<file path="config.mk">
export PLATFORM = asap7
export DESIGN_NAME = digit_serial_add_sub_flat
export DESIGN_NICKNAME = d
export VERILOG_FILES = /design/src/rtl/digit_serial_add_sub_pkg.sv /design/src/rtl/digit_serial_add_sub_if.sv /design/src/rtl/digit_serial_add_sub_slice.sv /design/src/rtl/digit_serial_add_sub.sv /design/src/flat_wrapper.sv
export SDC_FILE = /design/constraint.sdc
export NUM_CORES = 1
export LEC_CHECK = 0
export BUFFER_PORTS_ARGS = -buffer_cell BUFx2_ASAP7_75t_R
export CAP_MARGIN = 20
export CORE_ASPECT_RATIO = 1.2
export CORE_UTILIZATION = 39
export CORNER = WC
export CTS_CLUSTER_SIZE = 16
export DETAILED_ROUTE_END_ITERATION = 6
export GPL_ROUTABILITY_DRIVEN = 1
export SYNTH_ARGS = -nofsm -noshare
export SYNTH_HDL_FRONTEND = slang
export SYNTH_SLANG_ARGS = --single-unit
</file>
<file path="constraint.sdc">
# times in ps, capacitances in fF
create_clock -name clk -period 1050 [get_ports clk]
set_input_delay 105 -clock clk [delete_from_list [all_inputs] [get_ports clk]]
set_output_delay 105 -clock clk [all_outputs]
set_load 1 [all_outputs]
</file>
<file path="src/rtl/digit_serial_add_sub_pkg.sv">
//------------------------------------------------------------------------------
// Module   : digit_serial_add_sub_pkg
// Brief    : Shared FSM state type and sizing helper for the digit-serial add/sub.
// Revision : 1.0 - initial release
//------------------------------------------------------------------------------
`default_nettype none

package digit_serial_add_sub_pkg;

  typedef enum logic [0:0] {
    IDLE = 1'b0,
    RUN  = 1'b1
  } state_t;

  // Digit counter width; a single-digit configuration still needs one bit.
  function automatic int cnt_width(input int n);
    return (n <= 1) ? 1 : $clog2(n);
  endfunction

endpackage

`default_nettype wire

</file>
<file path="src/rtl/digit_serial_add_sub_if.sv">
//------------------------------------------------------------------------------
// Module   : digit_serial_add_sub_if
// Brief    : Start/done request bus of the digit-serial adder/subtractor.
// Revision : 1.0 - initial release
//------------------------------------------------------------------------------
`default_nettype none

interface digit_serial_add_sub_if #(
  parameter int M = 32
);

  logic         start;
  logic         sub;
  logic         cin;
  logic [M-1:0] x;
  logic [M-1:0] y;
  logic         busy;
  logic         done;
  logic [M-1:0] out;
  logic         cout;
  logic         v;

  modport master (
    output start, sub, cin, x, y,
    input  busy, done, out, cout, v
  );

  modport slave (
    input  start, sub, cin, x, y,
    output busy, done, out, cout, v
  );

endinterface

`default_nettype wire

</file>
<file path="src/rtl/digit_serial_add_sub_slice.sv">
//------------------------------------------------------------------------------
// Module   : digit_serial_add_sub_slice
// Brief    : Combinational M-bit ripple-carry adder/subtractor with carry and overflow.
// Revision : 1.0 - initial release
//------------------------------------------------------------------------------
`default_nettype none

module digit_serial_add_sub_slice #(
  parameter int M = 8
) (
  input  wire logic [M-1:0] a,
  input  wire logic [M-1:0] b,
  input  wire logic         sub,
  input  wire logic         cin,
  output logic      [M-1:0] s,
  output logic              cout,
  output logic              v
);

  logic [M-1:0] w_b;
  logic [M:0]   w_c;

  // Subtraction is a + ~b + ~cin, so cin behaves as a borrow-in.
  assign w_b    = b ^ {M{sub}};
  assign w_c[0] = cin ^ sub;

  for (genvar i = 0; i < M; i++) begin : g_bit
    assign s[i]     = a[i] ^ w_b[i] ^ w_c[i];
    assign w_c[i+1] = (a[i] & w_b[i]) | (w_c[i] & (a[i] ^ w_b[i]));
  end

  assign cout = w_c[M];
  assign v    = w_c[M] ^ w_c[M-1];

endmodule

`default_nettype wire

</file>
<file path="src/rtl/digit_serial_add_sub.sv">
//------------------------------------------------------------------------------
// Module   : digit_serial_add_sub
// Brief    : Multi-cycle M-bit add/sub processing D bits per clock, LSB digit first.
// Revision : 1.0 - initial release
//------------------------------------------------------------------------------
`default_nettype none

module digit_serial_add_sub
  import digit_serial_add_sub_pkg::*;
#(
  parameter int M = 32,
  parameter int D = 8
) (
  input wire logic               clk,
  input wire logic               rst,
  digit_serial_add_sub_if.slave  bus
);

  localparam int N       = M / D;
  localparam int c_cnt_w = cnt_width(N);

  if (M % D != 0) begin : g_bad_digit
    $error("digit_serial_add_sub: M must be a multiple of D");
  end

  state_t               r_state;
  state_t               w_state_next;
  logic                 w_accept;
  logic                 w_last;
  logic                 w_step;

  logic [M-1:0]         r_a;
  logic [M-1:0]         r_b;
  logic                 r_carry;
  logic [c_cnt_w-1:0]   r_cnt;
  logic [M-1:0]         w_a_next;
  logic [M-1:0]         w_b_next;

  logic [D-1:0]         w_sum;
  logic                 w_slice_cout;
  logic                 w_slice_v;
  logic [M-1:0]         w_res_full;

  logic [M-1:0]         r_out;
  logic                 r_cout;
  logic                 r_v;
  logic                 r_done;

  // Operand B is already inverted at capture, so the slice only ever adds.
  digit_serial_add_sub_slice #(
    .M (D)
  ) u_slice (
    .a    (r_a[D-1:0]),
    .b    (r_b[D-1:0]),
    .sub  (1'b0),
    .cin  (r_carry),
    .s    (w_sum),
    .cout (w_slice_cout),
    .v    (w_slice_v)
  );

  always_ff @(posedge clk or posedge rst) begin
    if (rst) begin
      r_state <= IDLE;
    end else begin
      r_state <= w_state_next;
    end
  end

  always_comb begin
    w_state_next = r_state;
    w_accept     = 1'b0;
    w_last       = 1'b0;
    case (r_state)
      IDLE: begin
        if (bus.start) begin
          w_accept     = 1'b1;
          w_state_next = RUN;
        end
      end
      RUN: begin
        if (r_cnt == c_cnt_w'(N - 1)) begin
          w_last       = 1'b1;
          w_state_next = IDLE;
        end
      end
      default: w_state_next = IDLE;
    endcase
  end

  assign w_step = (r_state == RUN);

  if (N > 1) begin : g_shift_multi
    logic [M-D-1:0] r_res;

    assign w_a_next   = {{D{1'b0}}, r_a[M-1:D]};
    assign w_b_next   = {{D{1'b0}}, r_b[M-1:D]};
    // New digits enter at the MSB end; after N digits the result is aligned.
    assign w_res_full = {w_sum, r_res};

    always_ff @(posedge clk or posedge rst) begin
      if (rst) begin
        r_res <= '0;
      end else if (w_step) begin
        r_res <= w_res_full[M-1:D];
      end
    end
  end else begin : g_shift_single
    assign w_a_next   = '0;
    assign w_b_next   = '0;
    assign w_res_full = w_sum;
  end

  always_ff @(posedge clk or posedge rst) begin
    if (rst) begin
      r_a     <= '0;
      r_b     <= '0;
      r_carry <= 1'b0;
      r_cnt   <= '0;
      r_out   <= '0;
      r_cout  <= 1'b0;
      r_v     <= 1'b0;
      r_done  <= 1'b0;
    end else begin
      r_done <= w_last;
      if (w_accept) begin
        r_a     <= bus.x;
        r_b     <= bus.sub ? ~bus.y : bus.y;
        r_carry <= bus.sub ? ~bus.cin : bus.cin;
        r_cnt   <= '0;
      end else if (w_step) begin
        r_a     <= w_a_next;
        r_b     <= w_b_next;
        r_carry <= w_slice_cout;
        r_cnt   <= r_cnt + c_cnt_w'(1);
        if (w_last) begin
          r_out  <= w_res_full;
          r_cout <= w_slice_cout;
          r_v    <= w_slice_v;
        end
      end
    end
  end

  assign bus.busy = w_step;
  assign bus.done = r_done;
  assign bus.out  = r_out;
  assign bus.cout = r_cout;
  assign bus.v    = r_v;

endmodule

`default_nettype wire
</file>
<file path="src/flat_wrapper.sv">
// flat-port wrapper written by rule: the top's interface ports become plain ports
module digit_serial_add_sub_flat import digit_serial_add_sub_pkg::*;
#(
  parameter int M = 32,
  parameter int D = 8
)
  (clk, rst, bus_start, bus_sub, bus_cin, bus_x, bus_y, bus_busy, bus_done, bus_out, bus_cout, bus_v);
  digit_serial_add_sub_if #(.M(M)) bus_i ();
  input wire logic clk;
  input wire logic rst;
  input wire logic [$bits(bus_i.start)-1:0] bus_start;
  input wire logic [$bits(bus_i.sub)-1:0] bus_sub;
  input wire logic [$bits(bus_i.cin)-1:0] bus_cin;
  input wire logic [$bits(bus_i.x)-1:0] bus_x;
  input wire logic [$bits(bus_i.y)-1:0] bus_y;
  output wire logic [$bits(bus_i.busy)-1:0] bus_busy;
  output wire logic [$bits(bus_i.done)-1:0] bus_done;
  output wire logic [$bits(bus_i.out)-1:0] bus_out;
  output wire logic [$bits(bus_i.cout)-1:0] bus_cout;
  output wire logic [$bits(bus_i.v)-1:0] bus_v;
  assign bus_i.start = bus_start;
  assign bus_i.sub = bus_sub;
  assign bus_i.cin = bus_cin;
  assign bus_i.x = bus_x;
  assign bus_i.y = bus_y;
  assign bus_busy = bus_i.busy;
  assign bus_done = bus_i.done;
  assign bus_out = bus_i.out;
  assign bus_cout = bus_i.cout;
  assign bus_v = bus_i.v;
  digit_serial_add_sub #(.M(M), .D(D)) u_core (.clk(clk), .rst(rst), .bus(bus_i));
endmodule
</file>
<file path="asap7_excerpts/config.mk">
# Some lines of asap7/config.mk
# A value set with ?= is a default, which the design's own settings replace.
export DONT_USE_CELLS          = *x1p*_ASAP7* *xp*_ASAP7*
export DONT_USE_CELLS          += SDF* ICG*
export MIN_ROUTING_LAYER       ?= M2
export MIN_CLK_ROUTING_LAYER   ?= M4
export MAX_ROUTING_LAYER       ?= M7
</file>
<file path="asap7_excerpts/tech.lef">
# Some lines of asap7/lef/asap7_tech_1x_201209.lef
LAYER M2
  TYPE ROUTING ;
  DIRECTION HORIZONTAL ;
  WIDTH 0.018 ;
  PITCH 0.045 0.036 ;
END M2
LAYER M3
  TYPE ROUTING ;
  DIRECTION VERTICAL ;
  PITCH 0.036 ;
  WIDTH 0.018 ;
END M3
LAYER M4
  TYPE ROUTING ;
  DIRECTION HORIZONTAL ;
  PITCH 0.048 ;
  WIDTH 0.024 ;
END M4
LAYER M5
  TYPE ROUTING ;
  DIRECTION VERTICAL ;
  PITCH 0.048 ;
  WIDTH 0.024 ;
END M5
LAYER M6
  TYPE ROUTING ;
  DIRECTION HORIZONTAL ;
  PITCH 0.064 ;
  WIDTH 0.032 ;
END M6
LAYER M7
  TYPE ROUTING ;
  DIRECTION VERTICAL ;
  PITCH 0.064 ;
  WIDTH 0.032 ;
  TYPE ROUTING ;
  DIRECTION VERTICAL ;
END M7
# Some lines of asap7/lef/asap7sc7p5t_28_R_1x_220121a.lef
SITE asap7sc7p5t
  CLASS CORE ;
  SIZE 0.054 BY 0.270 ;
END asap7sc7p5t
</file>
<file path="asap7_excerpts/setRC.tcl">
# Some lines of asap7/setRC.tcl
# Resistance in kohm and capacitance in fF, per um of wire. Final timing uses extracted values instead.
set_layer_rc -layer M2 -resistance 4.62311E-02 -capacitance 1.84542E-01
set_layer_rc -layer M3 -resistance 3.63251E-02 -capacitance 1.53955E-01
set_layer_rc -layer M4 -resistance 2.03083E-02 -capacitance 1.89434E-01
set_layer_rc -layer M5 -resistance 1.93005E-02 -capacitance 1.71593E-01
set_layer_rc -layer M6 -resistance 1.18619E-02 -capacitance 1.76146E-01
set_layer_rc -layer M7 -resistance 1.25311E-02 -capacitance 1.47030E-01
set_wire_rc -signal -resistance 3.23151E-02 -capacitance 1.73323E-01
set_wire_rc -clock -resistance 5.13971E-02 -capacitance 1.44549E-01
</file>
<file path="asap7_excerpts/cells.lib">
/* An excerpt, not the whole library; the values are those that the flow read. Cells: for some kinds
   of gate, the type with the most total area after synthesis (run 1). Some cells of the worst setup
   path after synthesis (run 1) are included. Some of that path's arcs have their delay table, in
   full. Where several tables fit an arc's edges, the slowest sets its delay; tables that set no
   delay on this path are left out. Units and nominal conditions, the same in each file, are given
   once. Other cells, attributes and tables are omitted. */
/* asap7/lib/NLDM/asap7sc7p5t_AO_RVT_SS_nldm_211120.lib.gz */
library (asap7sc7p5t_AO_RVT_SS_nldm_211120) {
  delay_model : table_lookup;
  capacitive_load_unit (1,ff);
  leakage_power_unit : "1pW";
  time_unit : "1ps";
  voltage_unit : "1V";
  nom_temperature : 100;
  nom_voltage : 0.63;
  operating_conditions (PVT_0P63V_100C) {
    process : 1;
    temperature : 100;
    voltage : 0.63;
  }
  cell (AOI221x1_ASAP7_75t_R) {
    area : 0.20412;
    leakage_power () {
      value : 1776.63;
    }
    pin (Y) {
      direction : output;
      function : "(!A1 * !B1 * !C) + (!A1 * !B2 * !C) + (!A2 * !B1 * !C) + (!A2 * !B2 * !C)";
    }
    pin (A1) {
      direction : input;
      capacitance : 0.820883;
    }
    pin (A2) {
      direction : input;
      capacitance : 0.775728;
    }
    pin (B1) {
      direction : input;
      capacitance : 0.822134;
    }
    pin (B2) {
      direction : input;
      capacitance : 0.782233;
    }
    pin (C) {
      direction : input;
      capacitance : 0.816621;
    }
  }
}
/* asap7/lib/NLDM/asap7sc7p5t_OA_RVT_SS_nldm_211120.lib.gz */
library (asap7sc7p5t_OA_RVT_SS_nldm_211120) {
  cell (OA21x2_ASAP7_75t_R) {
    area : 0.10206;
    leakage_power () {
      value : 2495.68;
    }
    pin (Y) {
      direction : output;
      function : "(A1 * B) + (A2 * B)";
    }
    pin (A1) {
      direction : input;
      capacitance : 0.513005;
    }
    pin (A2) {
      direction : input;
      capacitance : 0.542924;
    }
    pin (B) {
      direction : input;
      capacitance : 0.531608;
    }
  }
}
/* asap7/lib/NLDM/asap7sc7p5t_SEQ_RVT_SS_nldm_220123.lib */
library (asap7sc7p5t_SEQ_RVT_SS_nldm_220123) {
  cell (DFFASRHQNx1_ASAP7_75t_R) {
    area : 0.37908;
    leakage_power () {
      value : 4004.39;
    }
    pin (QN) {
      direction : output;
      function : "IQN";
    }
    pin (CLK) {
      direction : input;
      capacitance : 0.433982;
    }
    pin (D) {
      direction : input;
      capacitance : 0.527811;
    }
    pin (RESETN) {
      direction : input;
      capacitance : 0.704025;
    }
    pin (SETN) {
      direction : input;
      capacitance : 1.02641;
    }
    ff (IQN,IQNN) {
      clear : "!SETN";
      clocked_on : "CLK";
      next_state : "!D";
      preset : "!RESETN";
    }
  }
}
/* asap7/lib/NLDM/asap7sc7p5t_SIMPLE_RVT_SS_nldm_211120.lib.gz */
library (asap7sc7p5t_SIMPLE_RVT_SS_nldm_211120) {
  lu_table_template (delay_template_7x7_x1) {
    variable_1 : input_net_transition;
    variable_2 : total_output_net_capacitance;
  }
  cell (NAND2x1_ASAP7_75t_R) {
    area : 0.08748;
    leakage_power () {
      value : 1019.9;
    }
    pin (Y) {
      direction : output;
      function : "(!A) + (!B)";
      timing () {
        related_pin : "B";
        timing_sense : negative_unate;
        timing_type : combinational;
        cell_rise (delay_template_7x7_x1) {
          index_1 ("5, 10, 20, 40, 80, 160, 320");
          index_2 ("0.72, 1.44, 2.88, 5.76, 11.52, 23.04, 46.08");
          values ( \
            "12.3744, 17.2705, 26.6898, 45.2205, 82.0822, 155.694, 302.851", \
            "13.9611, 18.9133, 28.3629, 46.9443, 83.8282, 157.491, 304.64", \
            "17.548, 22.3197, 31.8669, 50.5575, 87.4359, 161.049, 308.168", \
            "23.1055, 29.3877, 39.2225, 57.8283, 94.6082, 168.332, 315.63", \
            "30.7731, 39.3122, 52.6255, 72.7843, 109.539, 182.741, 330.503", \
            "41.2719, 53.0757, 71.5333, 99.1841, 140.36, 213.306, 360.3", \
            "56.4957, 71.9807, 96.7436, 134.789, 192.036, 275.345, 422.132" \
          );
        }
      }
    }
    pin (A) {
      direction : input;
      capacitance : 0.924899;
    }
    pin (B) {
      direction : input;
      capacitance : 0.924444;
    }
  }
  cell (XNOR2x2_ASAP7_75t_R) {
    area : 0.16038;
    leakage_power () {
      value : 3279.96;
    }
    pin (Y) {
      direction : output;
      function : "(A * B) + (!A * !B)";
      timing () {
        related_pin : "B";
        timing_sense : negative_unate;
        timing_type : combinational;
        when : "!A";
        cell_fall (delay_template_7x7_x1) {
          index_1 ("5, 10, 20, 40, 80, 160, 320");
          index_2 ("1.44, 2.88, 5.76, 11.52, 23.04, 46.08, 92.16");
          values ( \
            "51.3078, 56.915, 65.9731, 81.4372, 110.101, 166.17, 277.841", \
            "52.9318, 58.5412, 67.5719, 83.0683, 111.733, 167.797, 279.48", \
            "55.9515, 61.5495, 70.5937, 86.0931, 114.759, 170.833, 282.501", \
            "61.3654, 66.9726, 76.0082, 91.496, 120.165, 176.244, 287.913", \
            "69.093, 74.6678, 83.7015, 99.2027, 127.833, 183.915, 295.574", \
            "80.7825, 86.3606, 95.3609, 110.77, 139.363, 195.42, 307.062", \
            "97.6364, 103.203, 112.251, 127.734, 156.332, 212.305, 323.952" \
          );
        }
      }
    }
    pin (A) {
      direction : input;
      capacitance : 0.902191;
    }
    pin (B) {
      direction : input;
      capacitance : 0.858791;
    }
  }
}
</file>
---- After elaboration in Yosys (flattened, before gate mapping) ----
Index checks and enable logic that the tools add are counted.
word-level totals
  memory bits (writable) .................. 0
  word-level logic and storage cells ...... 75
  memory bits (read-only) ................. 0
  memories ................................ 0
  flip-flop bits (word level) ............. 127
  bits in latches ......................... 0
operators by class
  divide/modulo/power cells ............... 0
  bitwise operators ....................... 45
  equality and inequality tests ........... 1
  order comparisons ....................... 0
  $add $sub $neg .......................... 1
  reductions and logical operators ........ 2
  multipliers ............................. 0
  shift operators ......................... 0
  mux-type cells .......................... 16
operators by type and width
  kind                                         count
  two-way mux 32 bit                           5
  inverter 32 bit                              1
  XOR 1 bit                                    17
  bitwise AND 1 bit                            16
  two-way mux 1 bit                            8
  OR 1 bit                                     8
  two-way mux 2 bit                            2
  inverter 1 bit                               3
  AND reduction 3 bit                          1
  adder 2 x 1 -> 2 bit, second input constant  1
  equality test 2 bit, second input constant   1
  case mux 1 bit (2 select lines)              1
  nonzero test 2 bit                           1

---- Depth between registers and ports, before layout ----
Gate-level depths: netlist (run 1).
  depth after elaboration ................. 19
  depth in mapped cells ................... 19
  mapped depth without buffers ............ 19

---- Cells and area by module ----
From an unflattened synthesis (run 1), not the netlist that was laid out.
second synthesis, totals
  cells, all modules ...................... 593
  area total of the unflattened synthesis .. 95.368 µm²
modules (own cells, without submodules)
  module                      cells an instance  instances  area each (µm²)  seq. area each (µm²)
  digit_serial_add_sub        557                1          91.038           48.143
  digit_serial_add_sub_slice  36                 1          4.330            0.000

---- Worst setup path before layout (run 1) ----
OpenSTA, ideal clock, no wires.
  path type ............................... register to register
  start point ............................. register u_core.r_b[0]
  end point ............................... register u_core.r_v (netlist: u_core.bus.v)
  setup slack ............................. 279.9 ps
  library setup time ...................... 34.1 ps
  stages on the path, launching flop included .. 20
  buffers on the path ..................... 0
  arrival time ............................ 736.0 ps
  cells stage by stage .................... DFFASRHQNx1 > INVx1 > FAx1 > INVx1 > FAx1 > INVx1 > FAx1 > INVx1 > FAx1 > INVx1 > FAx1 > INVx1 > FAx1 > INVx1 > FAx1 > INVx1 > FAx1 > XNOR2x2 > NAND2x1 > OA21x2
on the way
  longest elaborated chain between the ends .. 18
  elaborated cells on any way between the ends .. 19
  classes of those cells .................. bitwise (19)
ends and longest elaborated chain
  item                    RTL line                          text
  start, declared         digit_serial_add_sub.sv:33        logic [M-1:0] r_b;
  start signal, assigned  digit_serial_add_sub.sv:128       r_b <= bus.sub ? ~bus.y : bus.y;
  start signal, assigned  digit_serial_add_sub.sv:133       r_b <= w_b_next;
  XOR 1 bit               digit_serial_add_sub_slice.sv:29  assign w_c[i+1] = (a[i] & w_b[i]) | (w_c[i] & (a[i] ^ w_b[i]));
  bitwise AND 1 bit       digit_serial_add_sub_slice.sv:29
  OR 1 bit (*)            digit_serial_add_sub_slice.sv:29
  bitwise AND 1 bit (*)   digit_serial_add_sub_slice.sv:29
  OR 1 bit (*)            digit_serial_add_sub_slice.sv:29
  bitwise AND 1 bit (*)   digit_serial_add_sub_slice.sv:29
  OR 1 bit (*)            digit_serial_add_sub_slice.sv:29
  bitwise AND 1 bit (*)   digit_serial_add_sub_slice.sv:29
  (+2 left out)           n/a
  OR 1 bit (*)            digit_serial_add_sub_slice.sv:29
  bitwise AND 1 bit (*)   digit_serial_add_sub_slice.sv:29
  OR 1 bit (*)            digit_serial_add_sub_slice.sv:29
  bitwise AND 1 bit (*)   digit_serial_add_sub_slice.sv:29
  OR 1 bit (*)            digit_serial_add_sub_slice.sv:29
  bitwise AND 1 bit       digit_serial_add_sub_slice.sv:29
  OR 1 bit                digit_serial_add_sub_slice.sv:29
  XOR 1 bit (*)           digit_serial_add_sub_slice.sv:33  assign v = w_c[M] ^ w_c[M-1];
  end signal, assigned    digit_serial_add_sub.sv:139       r_v <= w_slice_v;
  end, declared           digit_serial_add_sub.sv:46        logic r_v;
Mark *: on every way between the ends. The rest lies on a longest branch, timed or not.
A chain may end at the register's enable or synchronous reset.

---- Final worst setup path (run 1) ----
  start point ............................. register u_core.r_b[0]
  end point ............................... register u_core.r_out[31] (netlist: u_core.bus.out[31])
on the way
  longest elaborated chain between the ends .. 16
  elaborated cells on any way between the ends .. 17
  classes of those cells .................. bitwise (17)
ends and longest elaborated chain
  item                   RTL line                          text
  XOR 1 bit              digit_serial_add_sub_slice.sv:29
  bitwise AND 1 bit      digit_serial_add_sub_slice.sv:29
  OR 1 bit (*)           digit_serial_add_sub_slice.sv:29
  bitwise AND 1 bit (*)  digit_serial_add_sub_slice.sv:29
  OR 1 bit (*)           digit_serial_add_sub_slice.sv:29
  bitwise AND 1 bit (*)  digit_serial_add_sub_slice.sv:29
  OR 1 bit (*)           digit_serial_add_sub_slice.sv:29
  bitwise AND 1 bit (*)  digit_serial_add_sub_slice.sv:29
  OR 1 bit (*)           digit_serial_add_sub_slice.sv:29
  bitwise AND 1 bit (*)  digit_serial_add_sub_slice.sv:29
  OR 1 bit (*)           digit_serial_add_sub_slice.sv:29
  bitwise AND 1 bit (*)  digit_serial_add_sub_slice.sv:29
  OR 1 bit (*)           digit_serial_add_sub_slice.sv:29
  bitwise AND 1 bit (*)  digit_serial_add_sub_slice.sv:29
  OR 1 bit (*)           digit_serial_add_sub_slice.sv:29
  XOR 1 bit (*)          digit_serial_add_sub_slice.sv:28  assign s[i] = a[i] ^ w_b[i] ^ w_c[i];
  end signal, assigned   digit_serial_add_sub.sv:137       r_out <= w_res_full;
  end, declared          digit_serial_add_sub.sv:44        logic [M-1:0] r_out;
Marks and branches as above.

---- The excerpt's cells in the synthesized netlist (run 1) ----
instances and area
  cell                           count  area of all instances (µm²)
  DFFASRHQNx1                    127    48.143
  NAND2x1                        82     7.173
  XNOR2x2                        34     5.453
  AOI221x1                       25     5.103
  OA21x2                         50     5.103
  types not in the excerpt (18)  251    22.191
  all cells                      569    93.166

---- Cell delays on the worst setup path before layout (run 1) ----
OpenSTA, ideal clock, no wires.
launch
  path type ............................... register to register
  launch clock arrival .................... 0.0 ps
arc by arc
  cell         timing arc  edges         input slew (ps)  fanout  load capacitance (fF)  cell delay (ps)
  DFFASRHQNx1  CLK to QN   rise to rise  0.0              2       1.13                   78.1
  INVx1        A to Y      rise to fall  36.5             1       1.84                   24.7
  FAx1         B to CON    fall to rise  26.8             1       0.58                   35.4
  INVx1        A to Y      rise to fall  52.0             1       1.68                   27.7
  FAx1         A to CON    fall to rise  29.2             1       0.58                   34.4
  INVx1        A to Y      rise to fall  52.5             1       1.68                   27.8
  FAx1         A to CON    fall to rise  29.3             1       0.58                   34.4
  INVx1        A to Y      rise to fall  52.5             1       1.68                   27.8
  FAx1         A to CON    fall to rise  29.4             1       0.58                   34.4
  INVx1        A to Y      rise to fall  52.5             1       1.68                   27.8
  FAx1         A to CON    fall to rise  29.4             1       0.58                   34.4
  INVx1        A to Y      rise to fall  52.5             1       1.68                   27.8
  FAx1         A to CON    fall to rise  29.4             1       0.58                   34.4
  INVx1        A to Y      rise to fall  52.5             1       1.68                   27.8
  FAx1         A to CON    fall to rise  29.4             2       1.48                   46.1
  INVx1        A to Y      rise to fall  74.9             1       1.68                   33.0
  FAx1         A to CON    fall to rise  34.9             3       2.56                   61.4
  XNOR2x2      B to Y      rise to fall  103.8            1       0.92                   70.6
  NAND2x1      B to Y      fall to rise  17.1             1       0.53                   15.3
  OA21x2       B to Y      rise to rise  24.8             1       0.53                   32.7
end of the path
  arrival time ............................ 736.0 ps
  required time ........................... 1015.9 ps
  setup slack ............................. 279.9 ps

==> results.md, run 1 <==
STA:
- Setup repair after global routing left no endpoint under its margin.
- The worst-case clock skew is about 7.6 ps.
- The number of pins exceeding their max-slew limit in the final report is 0.
- The final sum of negative setup slack is 0 ps.
- Dividing the final minimum period by the clock period gives roughly four fifths.
- In this run the tightest slew margin relative to its limit is between 20% and 30%.
- The achievable clock frequency is roughly 1.2 GHz.
- The slack of the critical path is 226 ps.
- Setup violations remaining at the end of the flow were counted as 0.
- For the pin with the worst max-slew slack, the measured transition is 239 ps.
- The routed design could run at a clock period as short as between 800 and 900 ps.
- Hold timing on the final database bottoms out at a slack of approximately 23 ps.
- The final hold violation count is 0.

Layout:
- In the layout the commonest cells are 127 x DFFASRHQNx1_ASAP7_75t_R, 127 x TIEHIx1_ASAP7_75t_R, 111 x BUFx2_ASAP7_75t_R.
- The number of antenna diodes in the final layout is 0.
- The final core utilization is 47.3%.
- The area growth from synthesis to layout is 19.3%.
- Of the cells placed in the final design, the portion with a size suffix greater than 1 is a little over a third.
- The final standard cell count with taps included and fillers excluded is 913.
- The net count of the finished layout is 853.
- The cell area after layout is around 110 µm².

Clocking:
- The latest clock arrival within the worst-skew pair is 121 ps.
- In this run the deepest clock path goes through 2 buffers.
- The CTS tree is done.
- After clock tree synthesis, the clock-pin slew on the worst setup and hold paths is 22 ps.
- In this run the number of H-tree levels came out at 4.
- Buffers added to address setup during post-CTS repair amount to 0.
- Counting the buffers created by CTS gives 17.
- The tree is rooted in a BUFx4_ASAP7_75t_R.
- Gates resized during post-CTS repair numbered 0.
- The number of buffers inserted for hold repair after clock tree synthesis is 0.
- The tree built by TritonCTS fans out to about 130 sinks.

Placed design:
- The HPWL after detailed placement is about 1200 µm.
- The pre-CTS setup slack is roughly 230 ps.
- Once placement completed, the tool counted placed cells totaling just under 900.
- The total of buffers placed on input and output ports is approximately 100.
- The placed instance area is 106 µm².
- The weighted congestion reported at the end of routability-driven placement is around 0.54.

Detailed routing:
- The remaining routing DRC violations is 0.
- Summed over all layers, the routed wires come to between 1500 and 2000 µm.
- The number of detailed-route iterations in the first pass is 4.
- Using the TritonRoute via totals, the vias-per-cell ratio works out to between 6 and 7.
- The detailed router placed between 5000 and 6000 vias in this run.
- The detailed-route wire length per cell is approximately 1.9 µm.
- In this run the remaining antenna-violating nets after routing total 0.
- The number of violations reported at the end of detailed-routing iteration 0 is approximately 130.

Floorplan:
- The core region is about 240 µm².
- The overall die height is between 15 and 20 µm.
- The die covers ~300 µm².
- The initialized floorplan defines 62 standard-cell rows.
- For this configuration, the core starts out at a cell density of between 30% and 40%.
- The boundary pin count is between 100 and 150.
- The width of the die is approximately 16 µm.

Power and ir drop:
- In this run the static leakage power is roughly 930 nW.
- Summed over all nets, the switching power comes to between 0.15 and 0.2 mW.
- Combinational logic burns about 42% of the power.
- The clock network burns roughly a fifth of the power.
- The switching share of power is 34.7%.
- The power density normalized to cell area is 5100 nW/µm².
- The cell-internal power is 0.369 mW.
- The peak supply drop is approximately 1.6 mV.
- Sequential cells account for 39.0% of the total power.
- The total power is 0.567 mW.

GRT:
- M3 is the most crowded layer.
- The first-pass GRT wire length is between 2000 and 3000 µm.
- Global routing used just over 7% of the available tracks.
- The via count of the first global-routing pass is roughly 5500.
- Global routing consumed, on the M4 layer, 2.24% of the routing resources.
- The maximum number of pins on one net before global-route repair is 70.
- The aggregate global routing overflow is 0.
- Global routing consumed, on the M3 layer, approximately 15% of the routing resources.
- Global routing used around 15% of the available M2 tracks.

Critical path:
- STA classifies the critical path startpoint as a flop.
- The element type at the critical path end is a flop.
- Along the worst path, the maximum fanout reaches 3.
- The arrival time of data at the critical path endpoint is roughly 910 ps.
- Data on the critical path is required at its endpoint by ~1100 ps.
- The critical path is of the flop to flop type.

Min path:
- The path class of the tightest hold or removal check is input pin to flop.

Synthesis:
- Synthesis handed over a netlist of between 500 and 600 instances.
- The share of flip-flops with an asynchronous set or reset is between 90% and 100%.
- The count of cell types in the netlist is 23.
- The average instance in the mapped netlist occupies ~0.16 µm².
- The cell area after synthesis is 93.2 µm².
- The number of synthesized register bits is 127.
- For this run, the number of Yosys warnings is 1.
- The leading register cell type out of synthesis is DFFASRHQNx1_ASAP7_75t_R.
- The share of the Yosys chip area taken by registers is around 52%.

Flow run:
- Max-cap violations in this run came to 0.

Status:
- The run finished with clean final reports.
## routing by layer
layer	up-vias	routed length, µm
M3	241	932
M4	72	108
M2	3210	619
M1	2133	-
M5	0	66
M7	-	0
M6	0	0
## kinds of logic (layout without fill, tap and decap cells)
kind of cell               after synthesis  in the layout  share of synthesized area [%]
and+or+nand+nor                        120            120                           11.5
adders and majority gates                8              8                           1.75
DFF                                    127            127                           51.7
buffers and inverters                  121            215                           8.01
AOI/OAI and AO/OA                      158            158                           21.2
xor gates and xnor gates                34             34                           5.85
other                                    1            127                         0.0469
## area by class of cell
cell class	count	area, µm²
Sequential cell	127	48.1
Clock inverter	9	0.685
Tie cell	127	5.55
Clock buffer	23	4.17
Fill cell	1228	124
Timing Repair Buffer	112	8.25
Multi-Input combinational cell	320	37.5
Tap cell	124	3.62
Inverter	71	3.22
## flip-flops by register name, indices dropped and copies added, names as in the netlist
signal                      count
u_core.r_a                     32
u_core.r_cnt                    2
u_core.r_carry                  1
u_core.g_shift_multi.r_res     24
u_core.r_b                     32
u_core.bus.cout                 1
u_core.bus.done                 1
u_core.bus.v                    1
u_core.bus.busy                 1
u_core.bus.out                 32
## critical path, stage by stage (launching register included)
cell and delay (ps):
DFFASRHQNx1_ASAP7_75t_R 91, INVx1_ASAP7_75t_R 27, FAx1_ASAP7_75t_R 37, INVx1_ASAP7_75t_R 28
FAx1_ASAP7_75t_R 35, INVx1_ASAP7_75t_R 28, FAx1_ASAP7_75t_R 35, INVx1_ASAP7_75t_R 28
FAx1_ASAP7_75t_R 37, INVx1_ASAP7_75t_R 29, FAx1_ASAP7_75t_R 36, INVx1_ASAP7_75t_R 29
FAx1_ASAP7_75t_R 37, INVx1_ASAP7_75t_R 29, FAx1_ASAP7_75t_R 50, INVx1_ASAP7_75t_R 35
FAx1_ASAP7_75t_R 120, NAND2x1_ASAP7_75t_R 39, OA21x2_ASAP7_75t_R 37
## Yosys cell counts, types with 2 or more instances
library cell / number / share of area [%]
DFFASRHQNx1_ASAP7_75t_R: 127 / 52
OA211x2_ASAP7_75t_R: 32 / 4.0
BUFx3_ASAP7_75t_R: 15 / 1.4
AO21x1_ASAP7_75t_R: 9 / 0.85
BUFx6f_ASAP7_75t_R: 2 / 0.31
BUFx4f_ASAP7_75t_R: 3 / 0.38
XNOR2x2_ASAP7_75t_R: 34 / 5.9
AND2x2_ASAP7_75t_R: 11 / 1.0
AOI21x1_ASAP7_75t_R: 40 / 5.0
INVx2_ASAP7_75t_R: 2 / 0.13
BUFx2_ASAP7_75t_R: 29 / 2.3
INVx1_ASAP7_75t_R: 69 / 3.2
FAx1_ASAP7_75t_R: 8 / 1.8
OA21x2_ASAP7_75t_R: 50 / 5.5
AND3x1_ASAP7_75t_R: 25 / 2.3
AOI221x1_ASAP7_75t_R: 25 / 5.5
NAND2x1_ASAP7_75t_R: 82 / 7.7
## path summary, 6_finish.rpt
path	startpoint	end	slack, ps	cells past startpoint
hold / removal	bus_y[27]	u_core.r_b[27]$_DFFE_PP0P_	23	3
hold reg to reg	u_core.r_a[18]$_DFFE_PP0P_	u_core.r_a[10]$_DFFE_PP0P_	73	1
min in group asynchronous	rst	u_core.bus.out[20]$_DFFE_PP0P_	29	2
setup reg to reg	u_core.r_b[0]$_DFFE_PP0P_	u_core.bus.out[31]$_DFFE_PP0P_	226	18
setup / recovery	u_core.r_b[0]$_DFFE_PP0P_	u_core.bus.out[31]$_DFFE_PP0P_	226	18
max in group asynchronous	rst	u_core.r_b[10]$_DFFE_PP0P_	780	3
## power groups by stage
stage / clock network (mW) / logic, mW / registers, mW
4_1_cts: 0.112 / 0.238 / 0.222
2_1_floorplan: 0 / 0.205 / 0.220
6_report: 0.111 / 0.235 / 0.221
5_1_grt: 0.117 / 0.251 / 0.224
3_5_place_dp: 0 / 0.237 / 0.224
3_3_place_gp: 0 / 0.234 / 0.223
Note: power is estimated with default switching activity, not from simulation.
==> run 2, diff against run 1 <==
clock period = 710 ps   (was 1050 ps; I/O delays follow)
==> run 2 against run 1 <==
  * The run now ends with setup timing unresolved
  * Critical endpoint is now u_core.bus.v$_DFFE_PP0P_
  * Highest routed layer unchanged
  * Sequential share of layout area down 1.4 points
  * Via count up 4.3%
  * Cell count rose by 5.0%
  * Combinational power up 53%
  * Wire length rose by 1.9%
  * Core utilization grew 1.6 points
  * Die area unchanged
==> results.md, run 2 (synthesized netlist as in run 1, its figures left out) <==
Detailed routing:
- The total wire length is 1760 µm (was 1730 µm).
- The number of detailed-route iterations in the first pass is 4 (unchanged).
- The number of violations reported at the end of detailed-routing iteration 0 was 106 (was 129).
- The mean number of vias per cell came to 6.15 (was 6.19).
- The remaining routing DRC violations is 0 (unchanged).
- The residual antenna-violating net count after detailed routing is 0 (unchanged).
- The detailed-route wire length per cell was 1.83 µm (was 1.89 µm).
- The number of vias after detailed routing was 5900 (was 5656).

Clocking:
- The number of buffers created by CTS is 17 (unchanged).
- The largest buffer count on any clock path was 2 (unchanged).
- The CTS tree is done (unchanged).
- The maximum level of the CTS H-tree is 4 (unchanged).
- The number of clock sinks is 127 (unchanged).
- The clock root buffer master was BUFx4_ASAP7_75t_R (unchanged).
- The CTS clock-pin slew for the worst setup and hold paths is 24 ps (was 22 ps).
- The latest clock arrival within the worst-skew pair is 123 ps (was 121 ps).

Power and ir drop:
- The power density normalized to cell area is 7470 nW/µm² (was 5100 nW/µm²).
- The peak supply drop is 3.15 mV (was 1.64 mV).
- The cell leakage power is 983 nW (was 928 nW).
- The total power came to 0.858 mW (was 0.567 mW).

GRT:
- The via count of the first global-routing pass was 5717 (was 5538).
- The M2 track demand over resource in global routing is 15.7% (was 15.0%).
- The M3 layer usage reported by global route was 15.1% (was 15.2%).
- The first-pass GRT wire length is 2880 µm (was 2810 µm).
- The maximum number of pins on one net before global-route repair is 74 (was 70).
- The global-route usage over all layers was 7.30% (was 7.18%).
- The most used routing layer in global routing is M2 (was M3).
- The M4 track demand over resource in global routing is 2.31% (was 2.24%).
- The aggregate global routing overflow was 0 (unchanged).

Floorplan:
- The number of standard-cell rows in the floorplan is 62 (unchanged).
- The width of the die is 16.1 µm (unchanged).
- The boundary pin count is 105 (unchanged).
- The area of the die is 305 µm² (unchanged).
- The core area is 235 µm² (unchanged).
- The overall die height is 18.9 µm (unchanged).
- The effective utilization at floorplan came to 39.6% (unchanged).

Critical path:
- The family with the most delay on the worst path is adder cells (unchanged).
- The arrival time of data at the critical path endpoint was 836 ps (was 911 ps).
- The slowest library cell on the worst path was DFFASRHQNx1_ASAP7_75t_R (was FAx1_ASAP7_75t_R).
- The maximum net fanout on the critical path is 2 (was 3).
- The critical path's largest stage delay came to 94 ps (was 120 ps).
- The sum of buffers and inverters on the critical path was 8 (unchanged).
- Crit path cell chain: INVx2 -> FAx1 -> INVx1 -> FAx1 -> INVx1 -> FAx1 -> INVx1 -> FAx1 -> INVx1 -> FAx1 -> INVx1 -> FAx1 -> INVx1 -> FAx1 -> INVx1 -> FAx1 -> XNOR2x2 -> NAND2x1 -> OA21x2 (was INVx1 -> FAx1 -> INVx1 -> FAx1 -> INVx1 -> FAx1 -> INVx1 -> FAx1 -> INVx1 -> FAx1 -> INVx1 -> FAx1 -> INVx1 -> FAx1 -> INVx1 -> FAx1 -> NAND2x1 -> OA21x2).
- The most numerous cell on the critical path is FAx1_ASAP7_75t_R.
- The kind of launch point of the worst setup path is a flop (unchanged).
- The required time of the critical path is 799 ps (was 1137 ps).
- The element type at the critical path end is a flop (unchanged).
- The path type of the worst setup path was flop to flop (unchanged).

Layout:
- The final core utilization was 48.9% (was 47.3%).
- The net count of the finished layout came to 899 (was 853).
- The sequential cell area is 48.1 µm² (unchanged).
- The area overhead of the layout relative to synthesis is 23.3% (was 19.3%).
- Commonest non-fill, non-tap cells in the layout: 152 x BUFx2_ASAP7_75t_R, 127 x DFFASRHQNx1_ASAP7_75t_R, 127 x TIEHIx1_ASAP7_75t_R (was 127 x DFFASRHQNx1_ASAP7_75t_R, 127 x TIEHIx1_ASAP7_75t_R, 111 x BUFx2_ASAP7_75t_R).
- The filler cell count was 1205 (was 1228).
- The antenna diode count came to 0 (unchanged).
- The multi-input combinational cell area is 37.5 µm² (unchanged).
- Leaving out fill and tap cells, the most frequent cell in the layout is BUFx2_ASAP7_75t_R.
- The share of final-layout standard cells stronger than drive strength 1 was 38.7% (was 35.0%).

STA:
- The achievable clock frequency is 1.34 GHz (was 1.21 GHz).
- The final setup violation count is 3 (was 0).
- The number of pins exceeding their max-slew limit in the final report is 0 (unchanged).
- The actual transition at the worst max-transition pin is 269 ps (was 239 ps).
- The minimum clock period after layout is 747 ps (was 824 ps).
- The worst-case clock skew is 8.35 ps (was 7.65 ps).
- Setup repair after global routing missed its margin: yes (was no).
- The slack of the critical path is -37.3 ps (was 226 ps).
- The final sum of negative setup slack is -99.6 ps (was 0 ps).
- The final hold violation count is 0 (unchanged).
- The share of the clock period used by the worst path after layout is 105% (was 78.4%).
- The max-slew headroom at the worst pin came to 15.9% (was 25.3%).

Status:
- The checks that failed: setup timing.
- Result of the run: finished, violations left (was finished, final reports clean).

Placed design:
- The total of buffers placed on input and output ports was 104 (unchanged).
- The sum of net half-perimeters after detailed placement is 1200 µm (was 1210 µm).
- The weighted congestion reported at the end of routability-driven placement is 0.532 (was 0.538).

Flow run:
- The number of max-cap violations came to 0 (unchanged).

Min path:
- The worst hold path class was input pin to flop (unchanged).
==> run 2: power by group <==
| group | switching (mW) | internal (mW) |
|---|---|---|
| combinational | 0.180 | 0.179 |
| sequential | 0.0477 | 0.280 |
| clock | 0.0747 | 0.0954 |
==> run 2: worst paths after layout <==
path	startpoint	cells after the start	end	slack (ps)
worst min-delay path	bus_x[11]	4	u_core.r_a[11]$_DFFE_PP0P_	9
min in group asynchronous	rst	2	u_core.bus.out[15]$_DFFE_PP0P_	10
worst min register to register	u_core.r_a[18]$_DFFE_PP0P_	1	u_core.r_a[10]$_DFFE_PP0P_	73
worst max-delay path	u_core.r_b[0]$_DFFE_PP0P_	19	u_core.bus.v$_DFFE_PP0P_	-37
worst max register to register	u_core.r_b[0]$_DFFE_PP0P_	19	u_core.bus.v$_DFFE_PP0P_	-37
max in group asynchronous	rst	3	u_core.r_b[19]$_DFFE_PP0P_	503
==> run 2: cell type report <==
cell class	instances	share of cell area [%]
repair buffers	158	10.2
clock buffers	19	3.29
flip-flops and latches	127	41.9
multi-input cells	320	32.7
well taps	124	3.15
inverters	71	2.83
clock inverters	13	1.12
tie cells	127	4.84
==> run 2: repair_timing <==
action | CTS | global route
gates cloned | 0 | 0
setup buffers | 1 | 3
hold endpoints to repair | 41 | 0
gates resized for setup | 0 | 1
endpoints found under the setup margin | 4 | 7
pin swaps | 3 | 2
hold buffers | 41 | 0
==> run 2: per-stage QoR <==
step / hold WS, ps / cells / area [µm²] / setup slack, ps
after floorplan: 77.7 / 695 / 98.7 / -33.9
after global placement: 80.3 / 884 / 107 / -28.9
after detailed placement: 80.8 / 884 / 107 / -44.3
after CTS: 6.10 / 957 / 115 / -51.4
after global routing: 1.94 / 959 / 115 / -86.3
final: 8.58 / 959 / 115 / -37.3
==> run 2: metal layers <==
layer,vias to the layer above,share of wire (%),routed length [µm]
M4,70,5.9,103
M3,223,53,931
M6,0,0,0
M1,2226,-,-
M7,-,0,0
M5,0,4.3,75
M2,3381,37,649
==> run 2: worst min-delay path: cells and delay by family <==
kind | cells | cell delay, ps
AO/OA/AOI/OAI | 2 | 46
buffers and inverters | 1 | 24
AND/OR/NAND/NOR | 1 | 15
